`src/rtl/wb_pipe_regs_if.sv`:
```
// Memory-side bus of the EX/MEM/WB pipeline: one request at a time,
// completion signalled by mem_ack with load data alongside it.
interface wb_pipe_regs_if;
    logic        mem_req;
    logic        mem_we;
    logic [15:0] mem_addr;
    logic [15:0] mem_wdata;
    logic        mem_ack;
    logic [15:0] mem_rdata;

    // Pipeline side issues requests
    modport master (
        output mem_req, mem_we, mem_addr, mem_wdata,
        input  mem_ack, mem_rdata
    );

    // Memory side answers them
    modport slave (
        input  mem_req, mem_we, mem_addr, mem_wdata,
        output mem_ack, mem_rdata
    );
endinterface

```
`src/rtl/wb_pipe_regs.sv`:
```
// EX/MEM and MEM/WB pipeline registers with memory access, stall
// generation, load-use detection, forwarding taps and write-back muxing.
module wb_pipe_regs (
    input  logic                  clk,
    input  logic                  rst,
    // EX stage entry
    input  logic                  ex_valid,
    input  logic [15:0]           ex_pc_wb_data,
    input  logic [15:0]           ex_ih_wb_data,
    input  logic [15:0]           ex_alu_answer,
    input  logic [15:0]           ex_mem_wdata,
    input  logic [3:0]            ex_wb_addr,
    input  logic [2:0]            ex_reg_op,
    input  logic [2:0]            ex_wb_data_op,
    input  logic                  ex_mem_rd,
    input  logic                  ex_mem_wr,
    input  logic                  flush,
    // ID sources for load-use detection
    input  logic [3:0]            id_reg1_addr,
    input  logic [3:0]            id_reg2_addr,
    input  logic                  id_reg1_used,
    input  logic                  id_reg2_used,
    // Memory bus
    wb_pipe_regs_if.master        mem,
    // EX/MEM forwarding taps
    output logic [15:0]           emo_pc_wb_data,
    output logic [15:0]           emo_ih_wb_data,
    output logic [15:0]           emo_alu_answer,
    output logic [3:0]            emo_wb_addr,
    output logic [2:0]            emo_reg_op,
    output logic [2:0]            emo_wb_data_op,
    // MEM/WB forwarding taps
    output logic [15:0]           mwo_pc_wb_data,
    output logic [15:0]           mwo_ih_wb_data,
    output logic [15:0]           mwo_alu_answer,
    output logic [15:0]           mwo_ram_read_answer,
    output logic [3:0]            mwo_wb_addr,
    output logic [2:0]            mwo_reg_op,
    output logic [2:0]            mwo_wb_data_op,
    // Control and write-back
    output logic                  stall_ex,
    output logic                  load_use_stall,
    output logic                  wb_en,
    output logic [3:0]            wb_addr,
    output logic [15:0]           wb_data,
    output logic [7:0]            mem_wait_cycles
);

    localparam logic [2:0] REG_NOP = 3'b000;
    localparam logic [2:0] WBD_NOP = 3'b000;
    localparam logic [2:0] WBD_ALU = 3'b001;
    localparam logic [2:0] WBD_MEM = 3'b010;
    localparam logic [2:0] WBD_IH  = 3'b011;
    localparam logic [2:0] WBD_PC  = 3'b100;

    // All-zero value of either struct is a bubble (NOP encodings, no access)
    typedef struct packed {
        logic        valid;
        logic [15:0] pc;
        logic [15:0] ih;
        logic [15:0] alu;
        logic [15:0] wdata;
        logic [3:0]  wb_addr;
        logic [2:0]  reg_op;
        logic [2:0]  wb_op;
        logic        rd;
        logic        wr;
    } em_t;

    typedef struct packed {
        logic [15:0] pc;
        logic [15:0] ih;
        logic [15:0] alu;
        logic [15:0] ram;
        logic [3:0]  wb_addr;
        logic [2:0]  reg_op;
        logic [2:0]  wb_op;
    } mw_t;

    typedef enum logic {S_IDLE, S_WAIT} state_t;

    em_t         r_em;
    mw_t         r_mw;
    state_t      r_state;
    logic [7:0]  r_wait_cnt;
    logic        w_mem_req;
    logic        w_stall;
    logic [15:0] w_wb_data;

    assign w_mem_req = r_em.valid & (r_em.rd | r_em.wr);
    assign w_stall   = w_mem_req & ~mem.mem_ack;

    // Memory request comes straight from EX/MEM, which is frozen while
    // stalled, so address/data stay steady for the whole wait
    assign mem.mem_req   = w_mem_req;
    assign mem.mem_we    = r_em.wr;
    assign mem.mem_addr  = r_em.alu;
    assign mem.mem_wdata = r_em.wdata;

    // EX/MEM: take the EX entry (or a bubble) unless stalled; flush only
    // acts on edges that actually load
    always_ff @(posedge clk or negedge rst) begin
        if (!rst) begin
            r_em <= '0;
        end else if (!w_stall) begin
            if (flush || !ex_valid) begin
                r_em <= '0;
            end else begin
                r_em.valid   <= 1'b1;
                r_em.pc      <= ex_pc_wb_data;
                r_em.ih      <= ex_ih_wb_data;
                r_em.alu     <= ex_alu_answer;
                r_em.wdata   <= ex_mem_wdata;
                r_em.wb_addr <= ex_wb_addr;
                r_em.reg_op  <= ex_reg_op;
                r_em.wb_op   <= ex_wb_data_op;
                r_em.rd      <= ex_mem_rd;
                r_em.wr      <= ex_mem_wr;
            end
        end
    end

    // MEM/WB: bubble while waiting on memory, otherwise advance EX/MEM
    // and capture load data on the acknowledging cycle
    always_ff @(posedge clk or negedge rst) begin
        if (!rst) begin
            r_mw <= '0;
        end else if (w_stall) begin
            r_mw <= '0;
        end else begin
            r_mw.pc      <= r_em.pc;
            r_mw.ih      <= r_em.ih;
            r_mw.alu     <= r_em.alu;
            r_mw.ram     <= (r_em.valid && r_em.rd) ? mem.mem_rdata : 16'h0000;
            r_mw.wb_addr <= r_em.wb_addr;
            r_mw.reg_op  <= r_em.reg_op;
            r_mw.wb_op   <= r_em.wb_op;
        end
    end

    // Request tracker: counter clears on a request's first cycle and
    // counts every cycle spent in WAIT, saturating at 255
    always_ff @(posedge clk or negedge rst) begin
        if (!rst) begin
            r_state    <= S_IDLE;
            r_wait_cnt <= 8'd0;
        end else begin
            case (r_state)
                S_IDLE: begin
                    if (w_mem_req) begin
                        r_wait_cnt <= 8'd0;
                        if (!mem.mem_ack) begin
                            r_state <= S_WAIT;
                        end
                    end
                end
                S_WAIT: begin
                    if (r_wait_cnt != 8'hFF) begin
                        r_wait_cnt <= r_wait_cnt + 8'd1;
                    end
                    if (mem.mem_ack) begin
                        r_state <= S_IDLE;
                    end
                end
                default: r_state <= S_IDLE;
            endcase
        end
    end

    // Write-back data select by the MEM/WB source code
    always_comb begin
        w_wb_data = 16'h0000;
        case (r_mw.wb_op)
            WBD_ALU: w_wb_data = r_mw.alu;
            WBD_MEM: w_wb_data = r_mw.ram;
            WBD_IH:  w_wb_data = r_mw.ih;
            WBD_PC:  w_wb_data = r_mw.pc;
            default: w_wb_data = 16'h0000;
        endcase
    end

    assign stall_ex        = w_stall;
    assign load_use_stall  = (r_em.wb_op == WBD_MEM) && (r_em.reg_op != REG_NOP) &&
                             ((id_reg1_used && (id_reg1_addr == r_em.wb_addr)) ||
                              (id_reg2_used && (id_reg2_addr == r_em.wb_addr)));
    assign mem_wait_cycles = r_wait_cnt;

    assign emo_pc_wb_data  = r_em.pc;
    assign emo_ih_wb_data  = r_em.ih;
    assign emo_alu_answer  = r_em.alu;
    assign emo_wb_addr     = r_em.wb_addr;
    assign emo_reg_op      = r_em.reg_op;
    assign emo_wb_data_op  = r_em.wb_op;

    assign mwo_pc_wb_data      = r_mw.pc;
    assign mwo_ih_wb_data      = r_mw.ih;
    assign mwo_alu_answer      = r_mw.alu;
    assign mwo_ram_read_answer = r_mw.ram;
    assign mwo_wb_addr         = r_mw.wb_addr;
    assign mwo_reg_op          = r_mw.reg_op;
    assign mwo_wb_data_op      = r_mw.wb_op;

    assign wb_en   = (r_mw.reg_op != REG_NOP);
    assign wb_addr = r_mw.wb_addr;
    assign wb_data = w_wb_data;

endmodule

```
`src/flat_wrapper.sv`:
```
// flat-port wrapper written by rule: the top's interface ports become plain ports
module wb_pipe_regs_flat 
  (clk, rst, ex_valid, ex_pc_wb_data, ex_ih_wb_data, ex_alu_answer, ex_mem_wdata, ex_wb_addr, ex_reg_op, ex_wb_data_op, ex_mem_rd, ex_mem_wr, flush, id_reg1_addr, id_reg2_addr, id_reg1_used, id_reg2_used, emo_pc_wb_data, emo_ih_wb_data, emo_alu_answer, emo_wb_addr, emo_reg_op, emo_wb_data_op, mwo_pc_wb_data, mwo_ih_wb_data, mwo_alu_answer, mwo_ram_read_answer, mwo_wb_addr, mwo_reg_op, mwo_wb_data_op, stall_ex, load_use_stall, wb_en, wb_addr, wb_data, mem_wait_cycles, mem_mem_req, mem_mem_we, mem_mem_addr, mem_mem_wdata, mem_mem_ack, mem_mem_rdata);
  wb_pipe_regs_if mem_i ();
  input  logic clk;
  input  logic rst;
  input  logic ex_valid;
  input  logic [15:0] ex_pc_wb_data;
  input  logic [15:0] ex_ih_wb_data;
  input  logic [15:0] ex_alu_answer;
  input  logic [15:0] ex_mem_wdata;
  input  logic [3:0] ex_wb_addr;
  input  logic [2:0] ex_reg_op;
  input  logic [2:0] ex_wb_data_op;
  input  logic ex_mem_rd;
  input  logic ex_mem_wr;
  input  logic flush;
  input  logic [3:0] id_reg1_addr;
  input  logic [3:0] id_reg2_addr;
  input  logic id_reg1_used;
  input  logic id_reg2_used;
  output logic [15:0] emo_pc_wb_data;
  output logic [15:0] emo_ih_wb_data;
  output logic [15:0] emo_alu_answer;
  output logic [3:0] emo_wb_addr;
  output logic [2:0] emo_reg_op;
  output logic [2:0] emo_wb_data_op;
  output logic [15:0] mwo_pc_wb_data;
  output logic [15:0] mwo_ih_wb_data;
  output logic [15:0] mwo_alu_answer;
  output logic [15:0] mwo_ram_read_answer;
  output logic [3:0] mwo_wb_addr;
  output logic [2:0] mwo_reg_op;
  output logic [2:0] mwo_wb_data_op;
  output logic stall_ex;
  output logic load_use_stall;
  output logic wb_en;
  output logic [3:0] wb_addr;
  output logic [15:0] wb_data;
  output logic [7:0] mem_wait_cycles;
  output wire logic [$bits(mem_i.mem_req)-1:0] mem_mem_req;
  output wire logic [$bits(mem_i.mem_we)-1:0] mem_mem_we;
  output wire logic [$bits(mem_i.mem_addr)-1:0] mem_mem_addr;
  output wire logic [$bits(mem_i.mem_wdata)-1:0] mem_mem_wdata;
  input wire logic [$bits(mem_i.mem_ack)-1:0] mem_mem_ack;
  input wire logic [$bits(mem_i.mem_rdata)-1:0] mem_mem_rdata;
  assign mem_mem_req = mem_i.mem_req;
  assign mem_mem_we = mem_i.mem_we;
  assign mem_mem_addr = mem_i.mem_addr;
  assign mem_mem_wdata = mem_i.mem_wdata;
  assign mem_i.mem_ack = mem_mem_ack;
  assign mem_i.mem_rdata = mem_mem_rdata;
  wb_pipe_regs u_core (.clk(clk), .rst(rst), .ex_valid(ex_valid), .ex_pc_wb_data(ex_pc_wb_data), .ex_ih_wb_data(ex_ih_wb_data), .ex_alu_answer(ex_alu_answer), .ex_mem_wdata(ex_mem_wdata), .ex_wb_addr(ex_wb_addr), .ex_reg_op(ex_reg_op), .ex_wb_data_op(ex_wb_data_op), .ex_mem_rd(ex_mem_rd), .ex_mem_wr(ex_mem_wr), .flush(flush), .id_reg1_addr(id_reg1_addr), .id_reg2_addr(id_reg2_addr), .id_reg1_used(id_reg1_used), .id_reg2_used(id_reg2_used), .mem(mem_i), .emo_pc_wb_data(emo_pc_wb_data), .emo_ih_wb_data(emo_ih_wb_data), .emo_alu_answer(emo_alu_answer), .emo_wb_addr(emo_wb_addr), .emo_reg_op(emo_reg_op), .emo_wb_data_op(emo_wb_data_op), .mwo_pc_wb_data(mwo_pc_wb_data), .mwo_ih_wb_data(mwo_ih_wb_data), .mwo_alu_answer(mwo_alu_answer), .mwo_ram_read_answer(mwo_ram_read_answer), .mwo_wb_addr(mwo_wb_addr), .mwo_reg_op(mwo_reg_op), .mwo_wb_data_op(mwo_wb_data_op), .stall_ex(stall_ex), .load_use_stall(load_use_stall), .wb_en(wb_en), .wb_addr(wb_addr), .wb_data(wb_data), .mem_wait_cycles(mem_wait_cycles));
endmodule
```
`config.mk`:
```
export PLATFORM = ihp-sg13g2
export DESIGN_NAME = wb_pipe_regs_flat
export DESIGN_NICKNAME = d
export VERILOG_FILES = /design/src/rtl/wb_pipe_regs_if.sv /design/src/rtl/wb_pipe_regs.sv /design/src/flat_wrapper.sv
export SDC_FILE = /design/constraint.sdc
export NUM_CORES = 1
export LEC_CHECK = 0
export BUFFER_PORTS_ARGS = -buffer_cell sg13g2_buf_2
export CELL_PAD_IN_SITES_DETAIL_PLACEMENT = 1
export CELL_PAD_IN_SITES_GLOBAL_PLACEMENT = 2
export CORE_MARGIN = 20
export CORE_UTILIZATION = 34
export CTS_CLUSTER_DIAMETER = 50
export DETAILED_ROUTE_END_ITERATION = 6
export PLACE_DENSITY_LB_ADDON = 0.25
export SYNTH_ARGS = -nofsm -noshare
export SYNTH_HDL_FRONTEND = slang
export SYNTH_SLANG_ARGS = --single-unit
```
`constraint.sdc`:
```
create_clock -name clk -period 3.15 [get_ports clk]
set_clock_uncertainty 0.1 [all_clocks]
set_input_delay 0.63 -clock clk [delete_from_list [all_inputs] [get_ports clk]]
set_output_delay 0.63 -clock clk [all_outputs]
set_load 0.01 [all_outputs]
```
; Word-level counts from Yosys, hierarchy flattened
; Cells that the tools add are included.
[classes]
n_eq_ne = 10
add_sub_neg = 1
muxes = 10
div = 0
shifts = 0
n_reduce_logical = 11
n_mul = 0
n_lt_le_gt_ge = 0
bitwise = 5
[op_table]
columns = op, count
row1 = $mux 77, 1
row2 = $mux 74, 1
row3 = $pmux 16 s4, 1
row4 = $mux 16, 1
row5 = $mux 8, 2
row6 = $pmux 8 s2, 1
row7 = $eq 3x2->1 const B, 3
row8 = $add 8x1->8 const B, 1
row9 = $eq 4x4->1, 2
row10 = $ne 8x8->1 const B, 1
row11 = $reduce_bool 3->1, 2
row12 = $logic_and 1x1->1, 5
row13 = $eq 3x1->1 const B, 1
row14 = $eq 3x3->1 const B, 1
row15 = $and 1x1->1, 2
row16 = $logic_or 1x1->1, 2
row17 = $mux 1, 2
row18 = $ne 2x1->1 const B, 1
row19 = $ne 2x2->1 const B, 1
row20 = $not 1->1, 2
row21 = $pmux 1 s2, 1
row22 = $reduce_and 2->1, 1
row23 = $logic_not 1->1, 1
row24 = $or 1x1->1, 1
[totals]
latch_bits = 0
ramBits = 0
out_inout_bits = 197
elab_cells = 56
ff_bits = 160
rom_bits = 0
input_bits = 107
n_memories = 0

; Logic depth before layout (Yosys ltp)
; Gate-level depths: netlist (run 1).
[logic_depth]
word_depth = 4
mapped_depth = 6
mapped_depth_nobuf = 4

; Least setup slack after synthesis (run 1)
; Ideal clock, no wire load.
[synth_timing]
kind = input -> output
startpoint = in mem_mem_ack
endpoint = out stall_ex
required_time_ns = 2.420
slack_ns = 1.338
cell_stages = 5
arrival_time_ns = 1.082
path_cell_list = nand2b_1 nor2_1 buf_2 buf_8 buf_2
[synth_via]
elab_chain_len = 2
[synth_rtl]
columns = element, line
row1 = start: declaration, flat_wrapper.sv:45  ; input wire logic [$bits(mem_i.mem_ack)-1:0] mem_mem_ack;
row2 = $not 1->1, wb_pipe_regs.sv:91  ; assign w_stall = w_mem_req & ~mem.mem_ack;
row3 = $and 1x1->1, wb_pipe_regs.sv:91
row4 = end: declaration, flat_wrapper.sv:35  ; output logic stall_ex;
; No other way between the ends.

; Worst setup path after layout (run 1)
[layout_timing]
startpoint = reg u_core.r_mw (netlist bit u_core.mwo_wb_data_op[1])
endpoint = out wb_data[4]
[layout_via]
elab_chain_len = 2
[layout_rtl]
columns = element, line
row1 = start: declaration, wb_pipe_regs.sv:83  ; mw_t r_mw;
row2 = $eq 3x3->1 (tied with other cells), wb_pipe_regs.sv:173  ; case (r_mw.wb_op)
row3 = $pmux 16 s4 *, wb_pipe_regs.sv:173
row4 = end: declaration, flat_wrapper.sv:39  ; output logic [15:0] wb_data;
; Mark *: on every way between the ends. The rest lies on a longest branch, timed or not.

==> results of run 1 <==
## how the worst max path moves through the flow
stage | endpoint | slack, ns | depth (start not counted)
after floorplan | stall_ex | 1.34 | 5
after global placement | u_core.emo_alu_answer[14] | 0.98 | 8
after detailed placement | u_core.emo_alu_answer[10] | 0.89 | 8
after CTS | wb_data[4] | 0.82 | 6
after global routing | wb_data[4] | 0.69 | 6
final | wb_data[4] | 0.88 | 6
## final cells by class
cell class / instances / area (µm²) / area share (%)
Sequential cell: 160 / 7840 / 47.7
Clock buffer: 49 / 1500 / 9.16
Timing Repair Buffer: 378 / 3310 / 20.1
Multi-Input combinational cell: 356 / 3740 / 22.8
Inverter: 6 / 32.7 / 0.199
## critical path: cells and delay by family, from the launching register on
family | cells | cell delay (ns)
AOI/OAI and AO/OA | 1 | 0.05
DFF | 1 | 0.27
and+or+nand+nor | 2 | 0.28
buffers and inverters | 3 | 0.56
## routing by layer
| layer | share of wire (%) | GRT usage, % |
|---|---|---|
| Metal5 | 0 | 0 |
| Metal4 | 0.40 | 0.0241 |
| Metal3 | 47 | 14.4 |
| Metal2 | 52 | 20.3 |
## state kept, by name, summed over array words and instances, names as in the netlist
signal / flops
u_core.emo_alu_answer: 16
u_core.emo_ih_wb_data: 16
u_core.emo_pc_wb_data: 16
u_core.emo_reg_op: 3
u_core.emo_wb_addr: 4
u_core.emo_wb_data_op: 3
u_core.mem.mem_wdata: 16
u_core.mem.mem_we: 1
u_core.mem_wait_cycles: 8
u_core.mwo_alu_answer: 16
u_core.mwo_ih_wb_data: 16
u_core.mwo_pc_wb_data: 16
u_core.mwo_ram_read_answer: 16
u_core.mwo_reg_op: 3
u_core.mwo_wb_addr: 4
u_core.mwo_wb_data_op: 3
u_core.r_em: 2
u_core.r_state: 1
## layout by cell type, fill, tap and decap left out, drive strengths merged
master    n
xnor2     2
inv       6
and3      2
a22oi    16
nand2    19
dfrbpq  160
nand3     8
nor3      8
buf     427
nand4     2
or2       2
nor2      7
nor2b    65
o21ai    23
mux2     17
xor2      6
or4       1
a21oi     6
and4      1
nand2b    2
or3       1
a21o     76
and2     92
## report_power, final
group	switching (mW)	internal (mW)	total (mW)
Combinational	0.155	0.152	0.307
Sequential	0.0528	2.86	2.91
Clock	0.659	1.50	2.16
Total	0.867	4.52	5.38
## cells by family after synthesis
logic type | count (synthesis) | synth area share, %
AO/OA/AOI/OAI | 121 | 11.1
AND/OR/NAND/NOR | 210 | 15.0
multiplexers | 17 | 2.44
XOR/XNOR | 8 | 0.917
buffers and inverters | 136 | 8.60
flip-flops | 160 | 61.9
## per-stage QoR
| step | util (%) | cells |
|---|---|---|
| 6_report | 45.1 | 949 |
| 5_1_grt | 45.1 | 949 |
| 4_1_cts | 45.1 | 949 |
| 3_5_place_dp | 41.0 | 900 |
| 3_3_place_gp | 41.0 | 900 |
| 2_1_floorplan | - | 652 |
==> flow_metrics.env, run 1 <==
export IMPL_status="complete, but fails checks"
export IMPL_failing_checks="max-fanout violations"
export IMPL_syn_nets=759
export IMPL_critical_path_reg2reg_endpoint="u_core.emo_alu_answer[10]"
export IMPL_route_metal4_wl_um=142
export IMPL_synth_cells=652
export IMPL_min_from="u_core.emo_ih_wb_data[13]"
export IMPL_critical_path_startpoint="u_core.mwo_wb_data_op[1]"
export IMPL_route_final_wire_length_um=35300
export IMPL_wl_metal2_um=18400
export IMPL_drt_pre_antenna_iters=4
export IMPL_top_level_ports=304
export IMPL_drt_first_iter_violations=189
export IMPL_fin_setup_tns_ns=0
export IMPL_power_leakage_nw=1290
export IMPL_finalSetupViolations=0
export IMPL_slowest_cp_cell="sg13g2_dfrbpq_1"
export IMPL_finalHoldViolations=0
export IMPL_weighted_congestion_reported_at_the_end_of_routability_driven_placement=0.603
export IMPL_floorplan_die_width_um=233
export IMPL_clock_sinks=160
export IMPL_cell_mode_on_critical_path="sg13g2_buf_1"
export IMPL_drv_fanout=1
export IMPL_placementRows=50
export IMPL_synth_yosys_seq_area_share_pct=61.9
export IMPL_hold_class="reg2reg"
export IMPL_clock_buffer_count_from_cts=49
export IMPL_nWellTaps=0
export IMPL_reg2reg_setup_slack_ns=1.47
export IMPL_cp_data_required_time_ns=2.42
export IMPL_slew_headroom_pct=86.2
export IMPL_setup_slack_ns=0.883
export IMPL_core_area_um2=36400
export IMPL_worstMarginPinSlew_ns=0.346
export IMPL_synth_warning_count=1
export IMPL_post_cts_setup_buffers=0
export IMPL_cp_data_arrival_time_ns=1.54
export IMPL_synth_top_flop_cell="sg13g2_dfrbpq_1"
export IMPL_worst_hold_path_num_cells=1
export IMPL_cts_resized=0
export IMPL_worstSetupStartpointType="register"
export IMPL_place_hpwl_um=29500
export IMPL_synth_most_common_cell="sg13g2_dfrbpq_1"
export IMPL_crit_type="reg2out"
export IMPL_antenna_found_initial=0
export IMPL_timing_critical_path_cells="buf_1 > nor2b_1 > buf_1 > nand2_1 > o21ai_1 > buf_2"
export IMPL_first_global_vias=6056
export IMPL_post_route_drc_count=0
export IMPL_wire_length_of_the_first_global_routing_pass_um=50900
export IMPL_numPortBuffers=303
export IMPL_crit_end_element="primary output"
export IMPL_finalInstanceArea_um2=16400
export IMPL_cell_type_with_the_largest_total_area_after_synthesis="sg13g2_dfrbpq_1"
export IMPL_crit_path_max_fanout=8
export IMPL_clock_tree_from_tritoncts="built"
export IMPL_detailroute_via_count=5335
export IMPL_timing_max_cap_violations=0
export IMPL_finalMaxSlewViolations=0
export IMPL_grt_start_max_net_pins=17
export IMPL_avgViaCountPerCell=5.62
export IMPL_critPathMaxStageDelay_ns=0.27
export IMPL_dpl_worst_slack_ns=0.889
export IMPL_powerDensity_nw_per_um2=328
export IMPL_buffer_depth_of_the_longest_clock_path=3
export IMPL_floorplan_die_area_um2=54300
export IMPL_syn_avg_cell_area_um2=19.4
export IMPL_worst_r2r_cell_count=7
export IMPL_cts_root_buf="sg13g2_buf_8"
export IMPL_layout_filler_cells=2405
export IMPL_syn2layout_area_growth_pct=29.7
export IMPL_vdd_drop_max_uv=3250
export IMPL_synth_top_cell_area_share_pct=61.9
export IMPL_syn_cell_area_um2=12700
export IMPL_grt_usage_pct=8.52
export IMPL_synth_seq_cells=160
export IMPL_synth_area_top_cells="sg13g2_dfrbpq_1, sg13g2_a21o_1, sg13g2_and2_1, sg13g2_buf_1, sg13g2_nor2b_1"
export IMPL_die_h_um=233
export IMPL_ys_types=29
export IMPL_holdBufCountCts=0
export IMPL_initial_core_util_pct=34.8
export IMPL_hold_worst_slack_ns=0.186
export IMPL_max_clock_freq_mhz=441
export IMPL_ctsHtreeMaxLevel=5
export IMPL_rsz0062_at_grt="no"
export IMPL_synth_common_cells="sg13g2_dfrbpq_1, sg13g2_buf_1, sg13g2_and2_1"
export IMPL_hold_path_endpoint="u_core.mwo_ih_wb_data[13]"
export IMPL_worst_skew_pair_late_latency_ns=0.37
export IMPL_antenna_diode_count=0
export IMPL_overflow=0
export IMPL_postPlaceCellArea_um2=14900
export IMPL_power_total_mw=5.38
export IMPL_final_worst_path_period_need_ns=2.27
export IMPL_wl_per_cell_um=37.2
export IMPL_wl_metal3_um=16700
export IMPL_r2r_start="u_core.r_em[76]"
export IMPL_final_period_utilization_pct=72.0
export IMPL_antenna_left=0
export IMPL_clkSlewWorstSetupHoldPaths_ns=0.03
export IMPL_share_of_final_layout_standard_cells_stronger_than_drive_strength_1_pct=37.8
export IMPL_num_nets_final=1058
Note: power is estimated with default switching activity, not from simulation.
==> inputs of run 2 (changes only) <==
- ABC_AREA: unset -> 1
- CORE_UTILIZATION: 34 -> 31
- clock period: 3.15 -> 2.2 ns (I/O delays scaled with it)
==> run 2 against run 1 <==
  * The flow still finishes with violations (max-fanout violations)
  * Clock power rose by 45%
  * Sequential share of layout area up 1.0 points
  * Utilization down 3.2 points
  * Count of clock-buffer cells in the layout unchanged
  * Register-to-register slack lost 0.73 ns
  * Final area down 2.1%
  * First-iteration DRC count is 7.4% lower
  * Synthesized area fell by 3.0%
  * Non-clock buffer count shrank 5
  * Largest cell class unchanged
  * Largest power group unchanged
==> flow_metrics.env, run 2 <==
export IMPL_netSwitchingFraction_pct=16.5
export IMPL_final_common_cell="sg13g2_buf_2"
export IMPL_placed_cells=967
export IMPL_cts_root_buf="sg13g2_buf_8"
export IMPL_power_report_internal_total_mw=6.42
export IMPL_vdd_drop_max_uv=7740
export IMPL_power_total_mw=7.69
export IMPL_status="complete, but fails checks"
export IMPL_critical_path_reg2reg_endpoint="u_core.mem.mem_wdata[12]"
export IMPL_powerDensity_nw_per_um2=478
export IMPL_synth_warning_count=1
export IMPL_ctsHtreeMaxLevel=5
export IMPL_power_share_of_the_clock_group_pct=40.8
export IMPL_layout_filler_cells=2628
export IMPL_failing_checks="max-fanout violations"
export IMPL_pwr_share_comb_pct=5.4
export IMPL_grt_start_max_net_pins=17
export IMPL_crit_path_max_fanout=7
export IMPL_synth_most_common_cell="sg13g2_dfrbpq_1"
export IMPL_timing_max_cap_violations=0
export IMPL_synth_top_cell_area_share_pct=63.8
export IMPL_post_layout_nonfiller_instances=1016
export IMPL_synth_yosys_seq_area_share_pct=63.8
export IMPL_route_final_wire_length_um=35600
export IMPL_synth_area_top_cells="sg13g2_dfrbpq_1, sg13g2_buf_1, sg13g2_nand2_1, sg13g2_o21ai_1, sg13g2_inv_1"
export IMPL_hold_worst_slack_ns=0.118
export IMPL_avgViaCountPerCell=5.41
export IMPL_syn2layout_area_growth_pct=30.9
export IMPL_power_leakage_nw=1410
export IMPL_final_period_utilization_pct=89.8
export IMPL_final_util_pct=42.0
export IMPL_register_area_um2=7840
export IMPL_holdBufCountCts=0
export IMPL_initial_core_util_pct=32.1
export IMPL_cp_data_arrival_time_ns=1.44
export IMPL_worstMarginPinSlew_ns=0.423
export IMPL_seq_power_share_pct=53.8
export IMPL_overflow=0
export IMPL_finalSetupViolations=0
export IMPL_nWellTaps=0
export IMPL_syn_avg_cell_area_um2=17.1
export IMPL_synth_common_cells="sg13g2_dfrbpq_1, sg13g2_buf_1, sg13g2_nand2_1"
export IMPL_final_worst_path_period_need_ns=1.98
export IMPL_drv_fanout=1
export IMPL_post_cts_setup_buffers=0
export IMPL_finalHoldViolations=0
export IMPL_num_nets_final=1125
export IMPL_wl_per_cell_um=35.1
export IMPL_share_of_final_layout_standard_cells_stronger_than_drive_strength_1_pct=36.4
export IMPL_crit_type="reg2out"
export IMPL_cell_type_with_the_largest_total_area_after_synthesis="sg13g2_dfrbpq_1"
export IMPL_core_area_um2=38300
export IMPL_ys_types=23
export IMPL_clock_tree_from_tritoncts="built"
export IMPL_synth_seq_cells=160
export IMPL_worst_skew_pair_late_latency_ns=0.37
export IMPL_antenna_found_initial=0
export IMPL_drt_pre_antenna_iters=4
export IMPL_post_route_drc_count=0
export IMPL_multi_input_area_um2=2930
export IMPL_finalInstanceArea_um2=16100
export IMPL_max_clock_freq_mhz=506
export IMPL_detailroute_via_count=5493
export IMPL_grt_usage_pct=8.22
export IMPL_netSwitchingPower_mw=1.27
export IMPL_hold_class="in2reg"
export IMPL_critical_path_startpoint="u_core.mwo_wb_data_op[2]"
export IMPL_worstSetupStartpointType="register"
export IMPL_layout_common_cells="sg13g2_buf_2, sg13g2_dfrbpq_1, sg13g2_nand2_1, sg13g2_inv_1, sg13g2_o21ai_1"
export IMPL_synth_top_flop_cell="sg13g2_dfrbpq_1"
export IMPL_setup_slack_ns=0.225
export IMPL_top_level_ports=304
export IMPL_floorplan_die_width_um=239
export IMPL_clock_sinks=160
export IMPL_crit_end_element="primary output"
export IMPL_worst_r2r_cell_count=10
export IMPL_cp_data_required_time_ns=1.66
export IMPL_buffer_depth_of_the_longest_clock_path=3
export IMPL_rsz0062_at_grt="no"
export IMPL_antenna_diode_count=0
export IMPL_critPathCapture="wb_data[8]"
export IMPL_placementRows=51
export IMPL_r2r_start="u_core.r_em[1]"
export IMPL_fin_setup_tns_ns=0
export IMPL_clock_buffer_count_from_cts=49
export IMPL_dpl_worst_slack_ns=0.499
export IMPL_numPortBuffers=303
export IMPL_die_h_um=239
export IMPL_postPlaceCellArea_um2=14600
export IMPL_cts_resized=0
export IMPL_synth_cells=718
export IMPL_wire_length_of_the_first_global_routing_pass_um=52000
export IMPL_first_global_vias=6375
export IMPL_clkSlewWorstSetupHoldPaths_ns=0.03
export IMPL_syn_nets=825
export IMPL_antenna_left=0
export IMPL_reg2reg_setup_slack_ns=0.74
export IMPL_slew_headroom_pct=83.1
export IMPL_weighted_congestion_reported_at_the_end_of_routability_driven_placement=0.608
export IMPL_finalMaxSlewViolations=0
export IMPL_syn_cell_area_um2=12300
export IMPL_drt_first_iter_violations=175
export IMPL_place_hpwl_um=29500
export IMPL_floorplan_die_area_um2=57100
==> run 2: layout make-up <==
cell class / count / area share [%]
Sequential cell: 160 / 48.8
Multi-Input combinational cell: 341 / 18.2
Timing Repair Buffer: 373 / 20.5
Inverter: 93 / 3.18
Clock buffer: 49 / 9.36
==> run 2: logic make-up after synthesis <==
kind of cell | count (synthesis) | share of synthesized area, %
AOI/OAI and AO/OA | 120 | 9.48
xor gates and xnor gates | 2 | 0.236
buffers and inverters | 217 | 12.3
DFF | 160 | 63.8
and+or+nand+nor | 219 | 14.1
==> run 2: power groups by stage <==
| stage | Combinational (mW) | Clock (mW) | Sequential, mW |
|---|---|---|---|
| final | 0.415 | 3.14 | 4.13 |
| after global routing | 0.461 | 3.32 | 4.14 |
| after CTS | 0.425 | 3.18 | 4.14 |
| after detailed placement | 0.424 | 0 | 4.17 |
| after global placement | 0.423 | 0 | 4.17 |
| after floorplan | 0.170 | 0 | 4.16 |
==> run 2: worst min path at each step <==
stage               slack, ns                             end  cells after the start                      from
floorplan                0.16        u_core.mwo_ih_wb_data[0]                      2  u_core.emo_ih_wb_data[0]
global placement         0.18        u_core.mwo_ih_wb_data[2]                      2  u_core.emo_ih_wb_data[2]
detailed placement       0.18        u_core.mwo_ih_wb_data[5]                      2  u_core.emo_ih_wb_data[5]
CTS                      0.09  u_core.mwo_ram_read_answer[15]                      2         mem_mem_rdata[15]
global route             0.08  u_core.mwo_ram_read_answer[15]                      2         mem_mem_rdata[15]
finish                   0.12  u_core.mwo_ram_read_answer[10]                      2         mem_mem_rdata[10]
==> run 2: per-layer routing <==
layer	wire length, µm	track usage [%]	vias to the layer above
Metal3	17400	14.4	27
Metal2	18100	18.9	2556
Metal1	-	-	2910
Metal5	0	0	-
Metal4	197	0	0
==> run 2: critical path, stage by stage, from the launching register on <==
cell             delay, ns
sg13g2_dfrbpq_1       0.19
sg13g2_inv_1          0.06
sg13g2_nand2_1        0.10
sg13g2_nor2_2         0.24
sg13g2_buf_1          0.23
sg13g2_a22oi_1        0.11
sg13g2_nand2_1        0.05
sg13g2_buf_2          0.09
==> inputs of run 3 (changes only) <==
- BUFFER_PORTS_ARGS: -buffer_cell sg13g2_buf_2 -> unset
- CORE_UTILIZATION: 31 -> 34
- DONT_BUFFER_PORTS: unset -> 1
==> run 3 against run 2 <==
  * The run still ends with max-fanout violations unresolved
  * Flip-flop and latch count unchanged
  * Final area shrank 17%
  * Die area fell by 7.4%
  * Via count decreased by 16%
  * Critical path type unchanged
  * Largest cell class unchanged
==> flow_metrics.env, run 3 (same netlist as run 2, synthesis figures left out) <==
export IMPL_first_global_vias=4931
export IMPL_status="complete, but fails checks"
export IMPL_top_usage_layer="Metal2"
export IMPL_power_leakage_nw=1390
export IMPL_top_level_ports=304
export IMPL_gr_usage_metal2_pct=18.2
export IMPL_weighted_congestion_reported_at_the_end_of_routability_driven_placement=0.590
export IMPL_initial_core_util_pct=35.0
export IMPL_finalInstanceArea_um2=13300
export IMPL_crit_path_max_fanout=8
export IMPL_worst_skew_pair_late_latency_ns=0.38
export IMPL_antenna_found_initial=0
export IMPL_slew_headroom_pct=88.9
export IMPL_vdd_drop_max_uv=7260
export IMPL_wl_per_cell_um=44.8
export IMPL_num_nets_final=810
export IMPL_finalSetupViolations=0
export IMPL_wire_length_of_the_first_global_routing_pass_um=43800
export IMPL_detailroute_via_count=4605
export IMPL_min_from="mem_mem_rdata[14]"
export IMPL_post_route_drc_count=0
export IMPL_layout_common_cells="sg13g2_dfrbpq_1, sg13g2_nand2_1, sg13g2_inv_1, sg13g2_o21ai_1, sg13g2_nor2_1"
export IMPL_rsz0062_at_grt="yes"
export IMPL_place_hpwl_um=24900
export IMPL_buffer_depth_of_the_longest_clock_path=3
export IMPL_clock_tree_from_tritoncts="built"
export IMPL_cp_data_required_time_ns=1.66
export IMPL_clock_buffer_count_from_cts=49
export IMPL_cp_data_arrival_time_ns=1.54
export IMPL_fin_setup_tns_ns=0
export IMPL_r2r_start="u_core.mem.mem_we"
export IMPL_globalRoutemetal4Util_pct=0.133
export IMPL_final_util_pct=37.9
export IMPL_max_clock_freq_mhz=480
export IMPL_failing_checks="max-fanout violations"
export IMPL_hold_worst_slack_ns=0.0581
export IMPL_ctsHtreeMaxLevel=5
export IMPL_critical_path_reg2reg_endpoint="u_core.mem.mem_wdata[0]"
export IMPL_worst_r2r_cell_count=10
export IMPL_reg2reg_setup_slack_ns=0.60
export IMPL_nWellTaps=0
export IMPL_worstSetupStartpointType="register"
export IMPL_finalMaxSlewViolations=0
export IMPL_antenna_left=0
export IMPL_crit_end_element="primary output"
export IMPL_metal3_track_usage_gr_pct=13.1
export IMPL_dpl_worst_slack_ns=0.454
export IMPL_crit_type="reg2out"
export IMPL_drt_pre_antenna_iters=4
export IMPL_syn2layout_area_growth_pct=8.48
export IMPL_drv_fanout=1
export IMPL_core_area_um2=35100
export IMPL_postPlaceCellArea_um2=11600
export IMPL_worst_hold_path_num_cells=1
export IMPL_die_h_um=230
export IMPL_layout_filler_cells=2330
export IMPL_finalHoldViolations=0
export IMPL_floorplan_die_area_um2=52900
export IMPL_final_worst_path_period_need_ns=2.08
export IMPL_floorplan_die_width_um=230
export IMPL_final_common_cell="sg13g2_dfrbpq_1"
export IMPL_clkSlewWorstSetupHoldPaths_ns=0.03
export IMPL_powerDensity_nw_per_um2=561
export IMPL_final_period_utilization_pct=94.7
export IMPL_worstMarginPinSlew_ns=0.277
export IMPL_hold_path_endpoint="u_core.mwo_ram_read_answer[14]"
export IMPL_hold_class="in2reg"
export IMPL_antenna_diode_count=0
export IMPL_placementRows=49
export IMPL_grt_usage_pct=7.74
export IMPL_avgViaCountPerCell=6.57
export IMPL_route_final_wire_length_um=31400
export IMPL_clock_sinks=160
export IMPL_grt_start_max_net_pins=161
export IMPL_share_of_final_layout_standard_cells_stronger_than_drive_strength_1_pct=9.70
export IMPL_timing_max_cap_violations=0
export IMPL_cts_root_buf="sg13g2_buf_8"
export IMPL_overflow=0
export IMPL_drt_first_iter_violations=184
export IMPL_setup_slack_ns=0.117
export IMPL_numPortBuffers=0
-- run 3: cell types whose count changed in the layout (fill, tap and decap cells not counted), sizes merged --
cell and delta:
buf -322, dlygate4sd3 +7
-- run 3: stage by stage --
stage / power [mW] / instances
floorplan: 4.33 / 718
global placement: 4.38 / 637
detailed placement: 4.38 / 637
CTS: 7.51 / 686
global route: 7.70 / 701
finish: 7.47 / 701
-- run 3: worst max-delay path, stage by stage, from the launching register on --
cell and delay (ns):
sg13g2_dfrbpq_1 0.27, sg13g2_nand2_1 0.15, sg13g2_nor2_2 0.26, sg13g2_buf_2 0.23
sg13g2_buf_1 0.11, sg13g2_a22oi_1 0.06, sg13g2_nand2_1 0.09
-- run 3: worst max path at each step --
stage	cells after the start	end	slack, ns	start
final	6	wb_data[13]	0.12	u_core.mwo_wb_data_op[0]
after global routing	6	wb_data[5]	0.007	u_core.mwo_wb_data_op[2]
after CTS	5	wb_data[5]	0.05	u_core.mwo_wb_data_op[2]
after detailed placement	5	wb_data[5]	0.45	u_core.mwo_wb_data_op[2]
after global placement	5	wb_data[5]	0.46	u_core.mwo_wb_data_op[2]
after floorplan	5	stall_ex	0.85	mem_mem_ack
-- run 3: final cells by class --
type                    count  area [µm²]  area share (%)
flip-flops and latches    160        7840            58.8
multi-input cells         341        2930            22.0
clock buffers              49        1500            11.3
repair buffers             58         539            4.05
inverters                  93         512            3.84
-- run 3: what timing repair did --
item / 4_1_cts / 5_1_grt
resized for setup: 0 / 0
endpoints found under the hold margin: 0 / 7
setup endpoints to repair: 0 / 5
hold buffers: 0 / 7
setup buffers: 0 / 8
-- run 3: metal layers --
metal   wire length (µm)  part of all wire [%]  vias to the layer above
Metal2             15900                    51                     2270
Metal1                 -                     -                     2287
Metal3             15100                    48                       48
Metal4               430                   1.4                        0
Metal5                 0                     0                        -
-- run 3: power breakdown --
| part | internal (mW) | switching [mW] |
|---|---|---|
| logic | 0.0663 | 0.105 |
| registers | 4.08 | 0.105 |
| clock network | 2.15 | 0.953 |
